--- config.mk ---
export PLATFORM = ihp-sg13g2
export DESIGN_NAME = pr_req_capture_flat
export DESIGN_NICKNAME = d
export VERILOG_FILES = /design/src/rtl/pr_req_capture_if.sv /design/src/rtl/pr_req_capture.sv /design/src/flat_wrapper.sv
export SDC_FILE = /design/constraint.sdc
export NUM_CORES = 1
export LEC_CHECK = 0
export BUFFER_PORTS_ARGS = -buffer_cell sg13g2_buf_2
export CELL_PAD_IN_SITES_DETAIL_PLACEMENT = 2
export CELL_PAD_IN_SITES_GLOBAL_PLACEMENT = 2
export CORE_AREA = 17 17 80 83
export DETAILED_ROUTE_END_ITERATION = 6
export DIE_AREA = 0 0 97 100
export GPL_TIMING_DRIVEN = 0
export PLACE_DENSITY_LB_ADDON = 0.1
export REMOVE_ABC_BUFFERS = 1
export SETUP_SLACK_MARGIN = 0.05
export SLEW_MARGIN = 20
export SYNTH_ARGS = -nofsm -noshare
export SYNTH_HDL_FRONTEND = slang
export SYNTH_SLANG_ARGS = --single-unit
--- constraint.sdc ---
create_clock -name clk -period 1.8 [get_ports clk]
set_clock_uncertainty 0.1 [all_clocks]
set_input_delay 0.18 -clock clk [delete_from_list [all_inputs] [get_ports clk]]
set_output_delay 0.18 -clock clk [all_outputs]
set_load 0.005 [all_outputs]
--- src/rtl/pr_req_capture_if.sv ---
// rtl/pr_req_capture_if.sv - request/grant bundle between requester logic and pr_req_capture
interface pr_req_capture_if;
  logic [7:0] req;
  logic [7:0] mask;
  logic       ack;
  logic       valid;
  logic [2:0] code;
  logic [7:0] pend;

  modport master (
    output req, mask, ack,
    input  valid, code, pend
  );

  modport slave (
    input  req, mask, ack,
    output valid, code, pend
  );
endinterface

--- src/rtl/pr_req_capture.sv ---
// rtl/pr_req_capture.sv - latches request lines and presents the highest eligible index until ack
// Optional macro PR_REQ_EDGE_EN: capture only rising edges of req instead of levels.
module pr_req_capture (
  input  logic               clk,
  input  logic               rst_n,
  pr_req_capture_if.slave    bus
);

  localparam logic [0:0] S_IDLE    = 1'b0;
  localparam logic [0:0] S_PRESENT = 1'b1;

  logic [0:0] r_state;
  logic [2:0] r_code;
  logic [7:0] r_pend;

  logic [7:0] w_cap;
  logic [7:0] w_clr;
  logic [7:0] w_elig;
  logic [2:0] w_win;
  logic       w_ack_hit;

`ifdef PR_REQ_EDGE_EN
  logic [7:0] r_req_d;

  always_ff @(posedge clk or negedge rst_n) begin
    if (!rst_n) begin
      r_req_d <= 8'h00;
    end else begin
      r_req_d <= bus.req;
    end
  end

  assign w_cap = bus.req & ~r_req_d;
`else
  assign w_cap = bus.req;
`endif

  assign w_ack_hit = (r_state == S_PRESENT) && bus.ack;
  assign w_clr     = w_ack_hit ? (8'h01 << r_code) : 8'h00;
  assign w_elig    = r_pend & ~bus.mask;

  // Ascending scan so the highest set index is the last one written.
  always_comb begin
    w_win = 3'd0;
    for (int i = 0; i < 8; i++) begin
      if (w_elig[i]) begin
        w_win = 3'(i);
      end
    end
  end

  // Capture is OR-ed in after the clear so a same-edge set survives the ack.
  always_ff @(posedge clk or negedge rst_n) begin
    if (!rst_n) begin
      r_pend <= 8'h00;
    end else begin
      r_pend <= (r_pend & ~w_clr) | w_cap;
    end
  end

  always_ff @(posedge clk or negedge rst_n) begin
    if (!rst_n) begin
      r_state <= S_IDLE;
      r_code  <= 3'd0;
    end else begin
      case (r_state)
        S_IDLE: begin
          if (w_elig != 8'h00) begin
            r_code  <= w_win;
            r_state <= S_PRESENT;
          end
        end
        S_PRESENT: begin
          if (bus.ack) begin
            r_state <= S_IDLE;
          end
        end
        default: r_state <= S_IDLE;
      endcase
    end
  end

  assign bus.valid = (r_state == S_PRESENT);
  assign bus.code  = r_code;
  assign bus.pend  = r_pend;

endmodule

--- src/flat_wrapper.sv ---
// flat-port wrapper written by rule: the top's interface ports become plain ports
module pr_req_capture_flat 
  (clk, rst_n, bus_req, bus_mask, bus_ack, bus_valid, bus_code, bus_pend);
  pr_req_capture_if bus_i ();
  input  logic clk;
  input  logic rst_n;
  input wire logic [$bits(bus_i.req)-1:0] bus_req;
  input wire logic [$bits(bus_i.mask)-1:0] bus_mask;
  input wire logic [$bits(bus_i.ack)-1:0] bus_ack;
  output wire logic [$bits(bus_i.valid)-1:0] bus_valid;
  output wire logic [$bits(bus_i.code)-1:0] bus_code;
  output wire logic [$bits(bus_i.pend)-1:0] bus_pend;
  assign bus_i.req = bus_req;
  assign bus_i.mask = bus_mask;
  assign bus_i.ack = bus_ack;
  assign bus_valid = bus_i.valid;
  assign bus_code = bus_i.code;
  assign bus_pend = bus_i.pend;
  pr_req_capture u_core (.clk(clk), .rst_n(rst_n), .bus(bus_i));
endmodule
==> results of run 1 <==
==> metal layers <==
layer	global-route usage, %	up-vias	part of all wire, %
Metal4	0	0	0.73
Metal2	10.44	205	54
Metal5	0	-	0
Metal1	-	293	-
Metal3	6.457	4	46
==> cells in the mapped netlist <==
master / count
nand2b_1: 16
dfrbpq_1: 12
o21ai_1: 12
nor2b_1: 4
nor2b_2: 4
a21oi_1: 2
mux2_1: 2
nand2_1: 2
nor2_1: 2
nor4_2: 2
a21oi_2: 1
nand3_1: 1
nand3b_1: 1
or2_1: 1
==> per-stage QoR <==
step	instances	utilization, %
floorplan	62	-
global placement	92	36.39
detailed placement	94	36.78
CTS	97	37.50
global route	97	37.50
finish	97	37.50
==> cell type report <==
class	count	share of cell area (%)
clock buffers	3	1.923
flip-flops and latches	12	41.54
repair buffers	32	20.26
multi-input cells	50	36.28
==> worst max-delay path, delay by kind of cell (launching register included) <==
kind / cells / cell delay, ns
and+or+nand+nor: 2 / 0.29
DFF: 1 / 0.22
AOI/OAI and AO/OA: 1 / 0.12
muxes: 1 / 0.15
==> cell usage in the layout, fill, tap and decap left out, drive strengths merged <==
master	Yosys	routed
or2	1	1
nand3b	1	1
nor4	2	2
mux2	2	2
buf	0	35
nand3	1	1
nor2	2	2
nor2b	8	8
o21ai	12	12
a21oi	3	3
nand2	2	2
nand2b	16	16
dfrbpq	12	12
==> cells by family (layout without fill, tap and decap cells) <==
logic type / Yosys count / after routing / share of synthesized area (%)
AND/OR/NAND/NOR: 33 / 33 / 30.48
multiplexers: 2 / 2 / 3.295
AO/OA/AOI/OAI: 15 / 15 / 12.85
buffers and inverters: 0 / 35 / 0
flip-flops: 12 / 12 / 53.38
==> registers in the layout, summed over array words and instances, names as in the netlist <==
register	count
u_core.bus.pend	8
u_core.bus.code	3
u_core.bus.valid	1
==> worst paths after layout <==
check | start | endpoint | slack [ns] | cells past startpoint
min in group asynchronous | rst_n | u_core.bus.pend[6]$_DFF_PN0_ | 0.23 | 2
hold / removal | bus_req[3] | u_core.bus.pend[3]$_DFF_PN0_ | 0.06 | 2
setup / recovery | u_core.bus.pend[6]$_DFF_PN0_ | u_core.bus.code[1]$_DFFE_PN0P_ | 0.81 | 4
setup reg to reg | u_core.bus.pend[6]$_DFF_PN0_ | u_core.bus.code[1]$_DFFE_PN0P_ | 0.81 | 4
hold reg to reg | u_core.bus.pend[5]$_DFF_PN0_ | u_core.bus.pend[5]$_DFF_PN0_ | 0.23 | 2
max in group asynchronous | rst_n | u_core.bus.code[0]$_DFFE_PN0P_ | 1.23 | 2
==> power by group through the flow <==
stage               Sequential [mW]  Clock, mW  Combinational (mW)
floorplan                     0.462          0               0.117
global placement              0.468          0               0.207
detailed placement            0.472          0               0.210
CTS                           0.465     0.0958               0.210
global route                  0.473      0.104               0.229
finish                        0.463     0.0901               0.205
==> qor.csv, run 1 <==
stage;metric;value;unit
place;DP Area;1388;sq um
detailed_routing;remaining antenna violation count;0;
detailed_routing;routed length on Metal2;1406;microns
floorplanning;floorplan die height;100;microns
power_and_ir_drop;Internal Power;565.9;uW
power_and_ir_drop;leakage power figure;148.3;nW
logic_synthesis;area of the mapped netlist;1101;sq um
floorplanning;number of placement rows;16;
timing;number of failing setup endpoints in the final timing report;0;
final_layout;Antenna diodes;0;
floorplanning;Starting Density;29.18;%
detailed_routing;DRC violation count after routing;0;
final_layout;area growth from synthesis to final layout;28.50;%
clocking;buffer cell driving the clock tree root;buf_2;
timing;Slew Limit Fails;0;
grt;remaining global-route overflow;0;
critical_path;worst-path cell chain;nor2b_2 -> nor4_2 -> a21oi_2 -> mux2_1;
timing;RSZ-0062 raised after global routing;no;
power_and_ir_drop;pwr dens;535.8;nW/um^2
critical_path;critical path fanouts, max;4;
timing;number of max-fanout violations in the final report;0;
run;max-cap viol count;0;
detailed_routing;routed via count divided by cell count;5.175;
grt;antenna violations before repair;0;
critical_path;required time reported for the critical path endpoint;1.76;ns
floorplanning;floorplan core area;3774;sq um
clocking;number of buffers on the longest clock path;2;
detailed_routing;router iterations before antenna repair;4;
place;Routability Congestion;0.4888;
clocking;Worst-path clk slew;0.07;ns
grt;global-route wire length before repair;4032;microns
final_layout;fraction of layout cells with a size suffix above 1;41.24;%
timing;worst setup margin;0.8085;ns
final_layout;FF+latch area;587.9;sq um
critical_path;critical path capture point type;flip-flop;
final_layout;Final Cell Area;1415;sq um
logic_synthesis;share of the synthesized area in the top cell type;53.38;%
timing;Relative slew margins;90.47;%
timing;count of final hold-check violations;0;
logic_synthesis;Synth Instances;62;
clocking;Skew-Pair Late Insertion Delay;0.17;ns
detailed_routing;iteration-0 DRC count of the detailed router;17;
place;Post-DP HPWL;2224;microns
clocking;count of H-tree levels built during CTS;1;
detailed_routing;DRT Wirelength;2615;microns
clocking;post-cts gate resize count;0;
clocking;cts-stage hold buffer count;0;
grt;largest net degree at the start of global routing;9;
detailed_routing;WL per Instance;26.96;microns
critical_path;worst setup path category;flip-flop to flip-flop;
logic_synthesis;warning count from the yosys run;1;
floorplanning;number of primary I/O pins;31;
critical_path;element type at the critical path start;flip-flop;
critical_path;data arrival time of the critical path;0.95;ns
floorplanning;die width;97;microns
critical_path;CP max stage cell;dfrbpq_1;
power_and_ir_drop;power spent charging and discharging nets;192.2;uW
timing;total negative slack for setup checks;0;ns
timing;worst hold margin;0.05712;ns
power_and_ir_drop;sequential cell fraction of total power;61.1;%
power_and_ir_drop;proportion of power drawn by the clock network;11.9;%
logic_synthesis;cell types with the largest area share after synthesis;dfrbpq_1 53%, nand2b_1 13%, o21ai_1 9.9%;
place;count of buffers from port buffering;30;
timing;fraction of the cycle the final worst path needs;55.08;%
logic_synthesis;post-synthesis cell type with the largest combined area;dfrbpq_1;
grt;vias in the first global route;621;
timing;final worst path period need;0.9915;ns
timing;maximum clock frequency;1009;MHz
logic_synthesis;sequential element share of the synthesized area;53.38;%
clocking;CTS Buf Count;3;
power_and_ir_drop;switching fraction of total power;25.35;%
power_and_ir_drop;part of the power in combinational logic;27.0;%
clocking;Post-CTS Setup Repair Bufs;0;
min_path;Min-Delay Path Class;primary input to flip-flop;
power_and_ir_drop;post-layout power;758.2;uW
final_layout;fill cell instance count of the final layout;282;
detailed_routing;vias after detailed routing;502;
clocking;CTS tree;done;
detailed_routing;routed wl Metal4;19;microns
run_status;outcome;finished, final reports clean;
logic_synthesis;Avg Cell Area, Syn;17.76;sq um
floorplanning;number of tap cells inserted;0;
logic_synthesis;Unique masters post-synth;14;
final_layout;final layout net count;118;
clocking;clock sink count;12;
detailed_routing;Metal3 WL post-DR;1190;microns
grt;gr usage total;4.078;%
final_layout;area occupied by multi-input gates;513.5;sq um
logic_synthesis;flop and latch count out of synthesis;12;
critical_path;maximum cell stage delay along the critical path;0.22;ns
place;pre-CTS WS;0.8159;ns
timing;transition time at the pin with the least slew margin;0.2389;ns
floorplanning;Total Die Area;9700;sq um
power_and_ir_drop;maximum vdd ir drop;2.371;mV
Note: power is estimated with default switching activity, not from simulation.
==> run 2: changes to the inputs <==
==> constraint.sdc (replaced) <==
create_clock -name clk -period 1 [get_ports clk]
set_clock_uncertainty 0.1 [all_clocks]
set_input_delay 0.1 -clock clk [delete_from_list [all_inputs] [get_ports clk]]
set_output_delay 0.1 -clock clk [all_outputs]
set_load 0.005 [all_outputs]
==> run 2 against run 1 <==
First-iteration DRC count up 29%. Cell count is 20% higher. Clock power grew 88%. Critical path depth unchanged. Largest power group unchanged. Highest routed layer unchanged.
==> qor.csv, run 2 (synthesis results as in run 1) <==
stage;metric;value;unit
grt;vias in the first global route;686;
timing;number of max-fanout violations in the final report;0;
detailed_routing;DRC violation count after routing;0;
critical_path;required time reported for the critical path endpoint;0.97;ns
grt;largest net degree at the start of global routing;9;
final_layout;fill cell instance count of the final layout;266;
timing;Relative slew margins;90.45;%
critical_path;worst setup path category;flip-flop to flip-flop;
floorplanning;number of primary I/O pins;31;
clocking;CTS Buf Count;3;
clocking;clock sink count;12;
power_and_ir_drop;maximum vdd ir drop;6.598;mV
detailed_routing;vias after detailed routing;572;
critical_path;data arrival time of the critical path;0.91;ns
critical_path;critical path fanouts, max;3;
place;count of buffers from port buffering;30;
timing;transition time at the pin with the least slew margin;0.2394;ns
min_path;Min-Delay Path Class;primary input to flip-flop;
place;number of placed instances with taps included;94;
final_layout;most common cell after layout, fill and taps aside;buf_2;
clocking;buffer cell driving the clock tree root;buf_2;
clocking;number of buffers on the longest clock path;2;
detailed_routing;iteration-0 DRC count of the detailed router;22;
detailed_routing;router iterations before antenna repair;4;
timing;final worst path period need;0.9427;ns
critical_path;critical path capture point type;flip-flop;
floorplanning;Starting Density;29.18;%
detailed_routing;routed via count divided by cell count;4.931;
final_layout;commonest cells after routing, fill and taps aside;33 x buf_2, 16 x nand2b_1, 12 x o21ai_1, 11 x buf_1;
place;Routability Congestion;0.4888;
timing;fraction of the cycle the final worst path needs;94.27;%
clocking;count of H-tree levels built during CTS;1;
grt;global-route wire length before repair;4449;microns
clocking;Worst-path clk slew;0.08;ns
run;max-cap viol count;0;
final_layout;fraction of layout cells with a size suffix above 1;43.97;%
timing;count of final hold-check violations;0;
floorplanning;die width;97;microns
floorplanning;number of tap cells inserted;0;
timing;Slew Limit Fails;0;
detailed_routing;remaining antenna violation count;0;
place;Post-DP HPWL;2224;microns
timing;RSZ-0062 raised after global routing;yes;
final_layout;final std cells w/o fill;116;
floorplanning;Total Die Area;9700;sq um
grt;antenna violations before repair;0;
timing;worst hold margin;0.03696;ns
power_and_ir_drop;pwr dens;875.6;nW/um^2
power_and_ir_drop;leakage power figure;137.8;nW
clocking;Skew-Pair Late Insertion Delay;0.17;ns
clocking;CTS tree;done;
final_layout;max FFs per register;8;
final_layout;Antenna diodes;0;
detailed_routing;DRT Wirelength;2904;microns
final_layout;final layout net count;137;
timing;number of failing setup endpoints in the final timing report;0;
grt;gr usage total;4.480;%
floorplanning;floorplan core area;3774;sq um
timing;maximum clock frequency;1061;MHz
detailed_routing;WL per Instance;25.03;microns
floorplanning;number of placement rows;16;
final_layout;area growth from synthesis to final layout;50.58;%
floorplanning;floorplan die height;100;microns
grt;remaining global-route overflow;0;
critical_path;element type at the critical path start;flip-flop;
run_status;outcome;finished, final reports clean;
[run 2: power by group]
part,switching (mW),internal (mW)
combinational,0.184,0.259
clock,0.108,0.0605
sequential,0.0757,0.765
total,0.368,1.08
[run 2: metrics by stage]
stage | util, % | cell area (sq um) | TNS [ns] | power [mW] | worst slack, ns
CTS | 43.27 | 1633 | 0 | 1.446 | 0.04908
finish | 43.94 | 1658 | 0 | 1.452 | 0.05727
detailed placement | 36.78 | 1388 | 0 | 1.227 | 0.01594
global placement | 36.39 | 1374 | 0 | 1.215 | 0.03389
floorplan | - | 1101 | 0 | 1.043 | 0.09360
global route | 43.94 | 1658 | -0.02636 | 1.538 | -0.01470
[run 2: cell type report]
type                       instances  area (sq um)  share of cell area, %
multi-input combinational         50         517.1                  31.18
timing repair buffer              51         511.7                  30.85
sequential                        12         602.4                  36.32
clock buffer                       3         27.22                  1.641
[run 2: worst paths after layout]
check                                              from                              to  slack, ns  cells past startpoint
max reg2reg                u_core.bus.pend[7]$_DFF_PN0_  u_core.bus.code[1]$_DFFE_PN0P_       0.06                      4
min                                             bus_ack      u_core.bus.valid$_DFF_PN0_       0.04                      3
max                        u_core.bus.pend[7]$_DFF_PN0_  u_core.bus.code[1]$_DFFE_PN0P_       0.06                      4
min reg2reg                u_core.bus.pend[0]$_DFF_PN0_    u_core.bus.pend[0]$_DFF_PN0_       0.23                      2
min in group asynchronous                         rst_n    u_core.bus.pend[7]$_DFF_PN0_       0.16                      2
max in group asynchronous                         rst_n  u_core.bus.code[2]$_DFFE_PN0P_       0.52                      2
[run 2: layer usage]
metal   up-vias  track usage [%]  routed length, microns
Metal1      331                -                       -
Metal2      237            11.99                    1632
Metal3        4            6.722                    1255
Metal4        0                0                      17
Metal5        -                0                       0
[run 2: what timing repair did]
| item | in CTS | in global routing |
|---|---|---|
| hold endpoints to repair | 8 | 0 |
| setup buffers | 9 | 2 |
| endpoints found under the setup margin | 6 | 8 |
| pin swaps | 4 | 3 |
| gates resized for setup | 7 | 2 |
| hold buffers | 8 | 0 |
[run 2: worst max-delay path: stages (launching register included)]
cell and delay (ns):
dfrbpq_2 0.20, nor2b_2 0.09, nor4_2 0.18, a21oi_2 0.12, mux2_1 0.15
==> run 3: changes to the inputs <==
==> constraint.sdc (replaced) <==
create_clock -name clk -period 1 [get_ports clk]
set_clock_uncertainty 0.1 [all_clocks]
set_input_delay 0.25 -clock clk [delete_from_list [all_inputs] [get_ports clk]]
set_output_delay 0.25 -clock clk [all_outputs]
set_load 0.005 [all_outputs]
==> run 3 against run 2 <==
Sequential power hardly changed. Maximum frequency hardly changed. Combinational power is 3% lower. Non-clock buffer count is 5 lower. Hold slack better by 0.090 ns. Critical path depth stayed put. Global-route usage is 0.25 points lower. Total power is 1.4% lower. Cell count is 4.3% lower. Critical path type unchanged. Critical endpoint unchanged.
==> qor.csv, run 3 (synthesis results as in run 1) <==
stage;metric;value;unit
final_layout;Final Util;41.15;%
clocking;Skew-Pair Late Insertion Delay;0.17;ns
grt;global-route wire length before repair;4212;microns
final_layout;commonest cells after routing, fill and taps aside;33 x buf_2, 16 x nand2b_1, 14 x buf_1, 12 x o21ai_1, 8 x dfrbpq_2;
critical_path;worst setup path category;flip-flop to flip-flop;
power_and_ir_drop;post-layout power;1.431;mW
final_layout;final std cells w/o fill;111;
power_and_ir_drop;Internal Power;1.073;mW
timing;number of failing setup endpoints in the final timing report;0;
detailed_routing;DRC violation count after routing;0;
final_layout;fraction of layout cells with a size suffix above 1;46.85;%
critical_path;critical path fanouts, max;3;
clocking;buffer cell driving the clock tree root;buf_2;
detailed_routing;routed via count divided by cell count;5.036;
floorplanning;number of primary I/O pins;31;
power_and_ir_drop;switching fraction of total power;25.00;%
detailed_routing;remaining antenna violation count;0;
clocking;Worst-path clk slew;0.07;ns
final_layout;Final Cell Area;1553;sq um
clocking;count of H-tree levels built during CTS;1;
critical_path;family with the most delay on the worst path;simple AND/OR/NAND/NOR gates;
critical_path;CP max stage cell;dfrbpq_2;
place;Routability Congestion;0.4888;
power_and_ir_drop;sequential cell fraction of total power;58.7;%
final_layout;area growth from synthesis to final layout;41.02;%
place;count of buffers from port buffering;30;
grt;remaining global-route overflow;0;
critical_path;element type at the critical path start;flip-flop;
critical_path;critical path capture point type;flip-flop;
floorplanning;Starting Density;29.18;%
timing;RSZ-0062 raised after global routing;yes;
floorplanning;die width;97;microns
timing;transition time at the pin with the least slew margin;0.2385;ns
clocking;CTS tree;done;
run_status;outcome;finished, final reports clean;
run;max-cap viol count;0;
grt;largest net degree at the start of global routing;9;
final_layout;max FFs per register;8;
detailed_routing;router iterations before antenna repair;3;
critical_path;required time reported for the critical path endpoint;0.96;ns
final_layout;Antenna diodes;0;
floorplanning;number of placement rows;16;
min_path;Min-Delay Path Class;primary input to flip-flop;
critical_path;count of buffer and inverter cells on the critical path;0;
power_and_ir_drop;part of the power in combinational logic;30.1;%
floorplanning;Total Die Area;9700;sq um
timing;fraction of the cycle the final worst path needs;94.30;%
timing;count of final hold-check violations;0;
floorplanning;floorplan die height;100;microns
detailed_routing;WL per Instance;24.84;microns
power_and_ir_drop;leakage power figure;141.7;nW
final_layout;most common cell after layout, fill and taps aside;buf_2;
grt;vias in the first global route;679;
timing;worst setup margin;0.05699;ns
critical_path;setup slack on the worst flop-to-flop path;0.06;ns
timing;number of max-fanout violations in the final report;0;
clocking;cts-stage hold buffer count;0;
grt;antenna violations before repair;0;
critical_path;maximum cell stage delay along the critical path;0.20;ns
critical_path;launch point of the critical path;u_core.bus.pend[1]$_DFF_PN0_;
timing;maximum clock frequency;1060;MHz
detailed_routing;iteration-0 DRC count of the detailed router;25;
place;number of placed instances with taps included;94;
timing;Relative slew margins;90.49;%
power_and_ir_drop;proportion of power drawn by the clock network;11.2;%
clocking;number of buffers on the longest clock path;2;
detailed_routing;DRT Wirelength;2757;microns
timing;Slew Limit Fails;0;
floorplanning;number of tap cells inserted;0;
place;Post-DP HPWL;2224;microns
critical_path;source of the worst register-to-register timing path;u_core.bus.pend[1]$_DFF_PN0_;
detailed_routing;vias after detailed routing;559;
min_path;Min-Delay Startpoint;bus_req[3];
power_and_ir_drop;maximum vdd ir drop;4.599;mV
floorplanning;floorplan core area;3774;sq um
critical_path;worst-path cell chain;nor2b_2 -> nor4_2 -> a21oi_2 -> mux2_1;
power_and_ir_drop;pwr dens;921.6;nW/um^2
clocking;clock sink count;12;
place;pre-CTS WS;-0.04604;ns
clocking;CTS Buf Count;3;
timing;final worst path period need;0.9430;ns
critical_path;data arrival time of the critical path;0.90;ns
final_layout;final layout net count;132;
grt;gr usage total;4.234;%
power_and_ir_drop;power spent charging and discharging nets;357.8;uW
place;DP Area;1388;sq um
-- run 3: routing by layer --
| metal | global-route usage (%) | vias to the layer above | routed length (microns) |
|---|---|---|---|
| Metal1 | - | 320 | - |
| Metal2 | 10.82 | 233 | 1463 |
| Metal3 | 6.722 | 6 | 1264 |
| Metal4 | 0 | 0 | 29 |
| Metal5 | 0 | - | 0 |
-- run 3: through the flow --
step	hold WS (ns)	TNS, ns
6_report	0.1269	0
3_3_place_gp	0.2016	-0.07145
5_1_grt	0.1162	-0.01400
4_1_cts	0.1192	0
2_1_floorplan	0.1928	0
3_5_place_dp	0.2098	-0.09036
-- run 3: final timing paths --
path	end	depth (start not counted)
hold / removal	u_core.bus.pend[3]$_DFF_PN0_	2
max in group asynchronous	u_core.bus.code[0]$_DFFE_PN0P_	2
setup reg to reg	u_core.bus.code[1]$_DFFE_PN0P_	4
hold reg to reg	u_core.bus.pend[5]$_DFF_PN0_	2
min in group asynchronous	u_core.bus.pend[6]$_DFF_PN0_	2
setup / recovery	u_core.bus.code[1]$_DFFE_PN0P_	4
-- run 3: what timing repair did --
| item | in CTS | in global routing |
|---|---|---|
| gates resized for setup | 7 | 3 |
| setup buffers | 9 | 5 |
| gates cloned | 0 | 0 |
| pin swaps | 4 | 3 |
| setup endpoints to repair | 6 | 9 |
-- run 3: area by class of cell --
class                   count  area [sq um]
repair buffers             46         402.8
flip-flops and latches     12         602.4
clock buffers               3         27.22
fillers                   274          2221
multi-input cells          50         520.7
-- run 3: power groups by stage --
stage	clock [mW]	sequential (mW)	combinational (mW)
finish	0.161	0.840	0.431
global route	0.187	0.856	0.480
CTS	0.173	0.837	0.418
detailed placement	0	0.849	0.377
global placement	0	0.842	0.372
floorplan	0	0.832	0.211
-- run 3: worst register-to-register path, stage by stage (launching register included) --
cell	delay [ns]
dfrbpq_2	0.20
nor2b_2	0.09
nor4_2	0.18
a21oi_2	0.12
mux2_1	0.15
